$ cat config.mk
export PLATFORM = asap7
export DESIGN_NAME = round_timer
export DESIGN_NICKNAME = d
export VERILOG_FILES = /design/src/rtl/round_timer.sv
export SDC_FILE = /design/constraint.sdc
export NUM_CORES = 1
export LEC_CHECK = 0
export BUFFER_PORTS_ARGS = -buffer_cell BUFx3_ASAP7_75t_R
export CAP_MARGIN = 30
export CORE_AREA = 1 1 6.2 6.4
export CORNER = BC
export DETAILED_ROUTE_END_ITERATION = 7
export DIE_AREA = 0 0 7.2 7.4
export PLACE_DENSITY = 0.81
export RECOVER_POWER = 50
export SLEW_MARGIN = 5
export SYNTH_ARGS = -nofsm -noshare
export SYNTH_HDL_FRONTEND = slang
export SYNTH_SLANG_ARGS = --single-unit
export TNS_END_PERCENT = 50
$ cat constraint.sdc
# times in ps, capacitances in fF
create_clock -name clk_in -period 240 [get_ports clk_in]
set_input_delay 12 -clock clk_in [delete_from_list [all_inputs] [get_ports clk_in]]
set_output_delay 12 -clock clk_in [all_outputs]
set_load 5 [all_outputs]
$ cat src/rtl/round_timer.sv
// BCD countdown round timer: one-cycle registered response to button pulses and 1 Hz edges.
// No backpressure; simultaneous events resolve by priority rst > start > solved > pause > tick.
module round_timer #(
  parameter int ROUND_SECS = 60,
  parameter int WARN_SECS  = 10
) (
  input  logic       clk_in,
  input  logic       rst,
  input  logic       clk_1hz,
  input  logic       clk_blink,
  input  logic       start,
  input  logic       pause,
  input  logic       solved,
  output logic [3:0] sec_tens,
  output logic [3:0] sec_ones,
  output logic       running,
  output logic       paused,
  output logic       halted,
  output logic       expired,
  output logic       expired_pulse,
  output logic       warn,
  output logic       digits_on
);

  localparam logic [3:0] INIT_TENS = 4'(ROUND_SECS / 10);
  localparam logic [3:0] INIT_ONES = 4'(ROUND_SECS % 10);
  localparam logic [6:0] WARN_LIM  = 7'(WARN_SECS);

  typedef enum logic [2:0] {
    S_IDLE,
    S_RUN,
    S_PAUSE,
    S_HALT,
    S_EXPIRED
  } state_t;

  state_t     state_q, state_d;
  logic [3:0] tens_q, tens_d;
  logic [3:0] ones_q, ones_d;
  logic       tick_prev_q;
  logic       exp_pulse_q, exp_pulse_d;
  logic       tick;
  logic       count_zero;
  logic       count_one;
  logic [6:0] count_bin;

  assign tick       = clk_1hz & ~tick_prev_q;
  assign count_zero = (tens_q == 4'd0) && (ones_q == 4'd0);
  assign count_one  = (tens_q == 4'd0) && (ones_q == 4'd1);
  assign count_bin  = ({3'd0, tens_q} * 7'd10) + {3'd0, ones_q};

  always_ff @(posedge clk_in) begin
    if (rst) begin
      state_q     <= S_IDLE;
      tens_q      <= INIT_TENS;
      ones_q      <= INIT_ONES;
      tick_prev_q <= 1'b0;
      exp_pulse_q <= 1'b0;
    end else begin
      state_q     <= state_d;
      tens_q      <= tens_d;
      ones_q      <= ones_d;
      tick_prev_q <= clk_1hz;
      exp_pulse_q <= exp_pulse_d;
    end
  end

  always_comb begin
    state_d     = state_q;
    tens_d      = tens_q;
    ones_d      = ones_q;
    exp_pulse_d = 1'b0;
    if (start) begin
      state_d = S_RUN;
      tens_d  = INIT_TENS;
      ones_d  = INIT_ONES;
    end else if (solved && (state_q == S_RUN || state_q == S_PAUSE)) begin
      state_d = S_HALT;
    end else if (pause && state_q == S_RUN) begin
      state_d = S_PAUSE;
    end else if (pause && state_q == S_PAUSE) begin
      state_d = S_RUN;
    end else if (tick && state_q == S_RUN) begin
      if (count_one) begin
        state_d     = S_EXPIRED;
        ones_d      = 4'd0;
        exp_pulse_d = 1'b1;
      end else if (!count_zero) begin
        // BCD borrow: ones wraps to 9 and takes one from tens
        if (ones_q != 4'd0) begin
          ones_d = ones_q - 4'd1;
        end else begin
          ones_d = 4'd9;
          tens_d = tens_q - 4'd1;
        end
      end
    end
  end

  assign sec_tens      = tens_q;
  assign sec_ones      = ones_q;
  assign running       = (state_q == S_RUN);
  assign paused        = (state_q == S_PAUSE);
  assign halted        = (state_q == S_HALT);
  assign expired       = (state_q == S_EXPIRED);
  assign expired_pulse = exp_pulse_q;
  assign warn          = running & ~count_zero & (count_bin <= WARN_LIM);

  always_comb begin
    digits_on = clk_blink;
    if (state_q == S_IDLE || state_q == S_HALT || (running && !warn)) begin
      digits_on = 1'b1;
    end
  end

endmodule

==> flow_metrics.py <==
metrics = {
    "grt": {
        "first_global_vias": 990,
        "track_usage_pct": 5.985,
        "grt_remaining_overflow": 0,
        "grt_max_degree": 11,
        "grt_pass1_wl_um": 401,
    },
    "die": {
        "die_h_um": 7.400,
        "dieArea_um2": 53.28,
        "die-width_um": 7.200,
        "io_pins": 22,
        "start_util_pct": 49.14,
        "row_count": 19,
        "coreArea_um2": 26.32,
    },
    "clocking": {
        "cts_buffers": 3,
        "cts.clk_slew.worst_paths_ps": 17,
        "htree_levels": 1,
        "cts-root-buf": "BUFx2",
        "cts_sinks": 13,
        "cts_tree": "done",
        "worstSkewPairLatency_ps": 30,
        "cts_buffer_depth": 2,
    },
    "layout": {
        "syn2layout_area_growth_pct": 23.34,
        "num_antenna_cells": 0,
        "n_fill_cell": 157,
        "seq_area_um2": 3.791,
        "final_net_count": 143,
        "instances_no_fill": 172,
        "final_core_util_pct": 60.61,
        "final_layout_size_suffix_gt1_share_pct": 45.52,
        "multi_input_area_um2": 7.465,
    },
    "timing": {
        "setup_slack_ps": -11.95,
        "skew_ps": 2.029,
        "tightest_slew_ps": 61.73,
        "relSlewSlack_pct": 80.71,
        "tns_ps": -17.00,
        "fmax_ghz": 3.969,
        "grt_setup_unrepaired": "true",
        "drv_slew": 0,
        "period_needed_ps": 251.9,
        "setup_violations": 2,
        "hold_ws_ps": 4.910,
        "hold_viol": 0,
        "fin_crit_sh_pct": 105.0,
    },
    "power_and_ir_drop": {
        "clkPwrFrac_pct": 30.2,
        "p_sw_share_pct": 26.19,
        "p_per_area_nw_per_um2": 9951,
        "power.switching_uw": 41.57,
        "power_uw": 158.7,
        "leakage_uw": 0.01131,
        "seqPwrFrac_pct": 53.6,
        "vdd_drop_max_mv": 6.290,
        "internal-power_uw": 117.2,
        "combPwrFrac_pct": 16.3,
    },
    "drt": {
        "vias_per_cell": 5.831,
        "drt_wl_total_um": 244,
        "num_vias": 1003,
        "dr.pass1.iters": 2,
        "wl_per_cell_um": 1.419,
        "wl_m2_um": 93,
        "drc_errors": 0,
        "first_iter_violations": 15,
        "postRouteAntennaNets": 0,
        "route.m4.wl_um": 15,
        "m3RoutedLength_um": 121,
    },
    "status": {
        "outcome": "complete, but fails checks",
        "violations": "negative setup slack",
    },
    "placement": {
        "dp.cells": 163,
        "portBuffers": 21,
        "place_congestion": 0.4817,
        "dp.final_hpwl_um": 191.9,
    },
    "hold_path": {
        "min_delay_path_depth": 3,
        "whs_endpoint": "tick_prev_q",
        "hold_start": "clk_1hz",
        "min_path_type": "input pin to register",
    },
    "yosys": {
        "ys_seq_area_share_pct": 29.31,
        "synth_flop_cell": "DFFHQNx1",
        "async_flop_share_pct": 0,
        "yosysMostFrequentCell": "INVx1",
        "synth_common_cells": "INVx1, DFFHQNx1, AND3x1, AND4x1, OA21x2",
        "synth.top_cell.area_share_pct": 29.31,
        "synth_seq_cells": 13,
        "ys_warn_count": 1,
        "synth_nets": 115,
        "synth_top_area_cell": "DFFHQNx1",
        "synthCells": 107,
        "synth_cell_type_count": 29,
        "synth_area_leaders": "DFFHQNx1, AND3x1, XNOR2x2",
        "avgSynthCellArea_um2": 0.1209,
        "synth_area_um2": 12.93,
    },
    "job": {
        "drv_cap": 0,
    },
    "setup_path": {
        "required_ps": 228,
        "startpoint_type": "register",
        "rr_endpoint": "sec_ones[1]",
        "r2r_setup_slack_ps": 44,
        "r2r_start": "sec_tens[0]",
        "crit_fanout": 2,
        "reg2reg_depth": 7,
        "critPathCaptureType": "output pin",
        "crit_type": "register to output pin",
        "cp_data_arrival_time_ps": 240,
    },
}
-- area by class of cell --
| cell class | count | share of cell area [%] |
|---|---|---|
| Multi-Input combinational cell | 70 | 46.80 |
| Tap cell | 38 | 6.947 |
| Inverter | 16 | 4.753 |
| Clock buffer | 4 | 1.828 |
| Timing Repair Buffer | 31 | 15.90 |
| Sequential cell | 13 | 23.77 |
-- flip-flops by register name, summed over array words and instances, names as in the netlist --
| name | flops |
|---|---|
| tick_prev_q | 1 |
| sec_tens | 4 |
| sec_ones | 4 |
| expired_pulse | 1 |
| state_q | 3 |
-- how the worst max path moves through the flow --
stage | from | end | cells after the start
after floorplan | sec_tens[0] | digits_on | 9
after global placement | sec_tens[0] | digits_on | 9
after detailed placement | sec_tens[0] | digits_on | 9
after CTS | sec_ones[1] | digits_on | 9
after global routing | sec_ones[1] | digits_on | 9
final | sec_tens[0] | digits_on | 9
-- cells by family after synthesis --
| logic type | share of synthesized area (%) |
|---|---|
| and+or+nand+nor | 29.76 |
| xor gates and xnor gates | 4.961 |
| adders and majority gates | 3.608 |
| buffers and inverters | 12.97 |
| DFF | 29.31 |
| AOI/OAI and AO/OA | 19.39 |
-- cell usage in the layout (no fill, tap or decap) --
| cell | count |
|---|---|
| OAI21x1 | 4 |
| AOI21x1 | 5 |
| INVx1 | 14 |
| AND4x1 | 6 |
| AND5x1 | 1 |
| AND3x4 | 1 |
| INVx4 | 1 |
| AND3x1 | 10 |
| OA21x2 | 6 |
| BUFx3 | 19 |
| MAJx2 | 2 |
| OR4x1 | 2 |
| AO21x1 | 5 |
| FAx1 | 1 |
| NOR2x1 | 5 |
| INVx2 | 1 |
| DFFHQNx1 | 13 |
| OR3x1 | 2 |
| AND3x2 | 2 |
| OA211x2 | 2 |
| NAND2x1 | 4 |
| XNOR2x2 | 4 |
| BUFx2 | 16 |
| AOI211x1 | 1 |
| AND4x2 | 2 |
| OR2x2 | 2 |
| AND2x2 | 3 |
-- per-stage QoR --
stage	worst slack, ps	instance area, um2
after floorplan	5.317	12.93
after global placement	17.77	15.40
after detailed placement	15.10	15.40
after CTS	-11.81	16.08
after global routing	-19.47	15.95
final	-11.95	15.95
-- power by group through the flow --
| stage | Sequential (uW) | Combinational (uW) | Clock (uW) |
|---|---|---|---|
| 5_1_grt | 85.0 | 26.9 | 51.1 |
| 3_3_place_gp | 87.9 | 24.5 | 0 |
| 2_1_floorplan | 87.5 | 21.0 | 0 |
| 4_1_cts | 85.0 | 26.1 | 48.2 |
| 3_5_place_dp | 88.0 | 24.8 | 0 |
| 6_report | 85.0 | 25.8 | 47.9 |
-- metal layers --
metal | global-route usage [%] | share of wire, % | vias up
M7 | 0 | 0 | -
M1 | - | - | 414
M4 | 2.235 | 6.1 | 14
M5 | 2.263 | 5.7 | 0
M3 | 12.81 | 50 | 47
M6 | 0 | 0 | 0
M2 | 11.84 | 38 | 528
-- critical path: stages, from the launching register on --
cell      delay (ps)
DFFHQNx1          39
OR2x2             20
MAJx2             21
FAx1              23
XNOR2x2           26
AND3x1            17
OR3x1             11
AND4x2            27
OAI21x1            8
BUFx3             17
-- timing repair --
action / CTS / global route
hold buffers: 3 / 0
pin swaps: 6 / 0
hold endpoints to repair: 3 / 0
resized for setup: 0 / 0
setup endpoints to repair: 2 / 2
setup buffers: 2 / 0
Note: power is estimated with default switching activity, not from simulation.
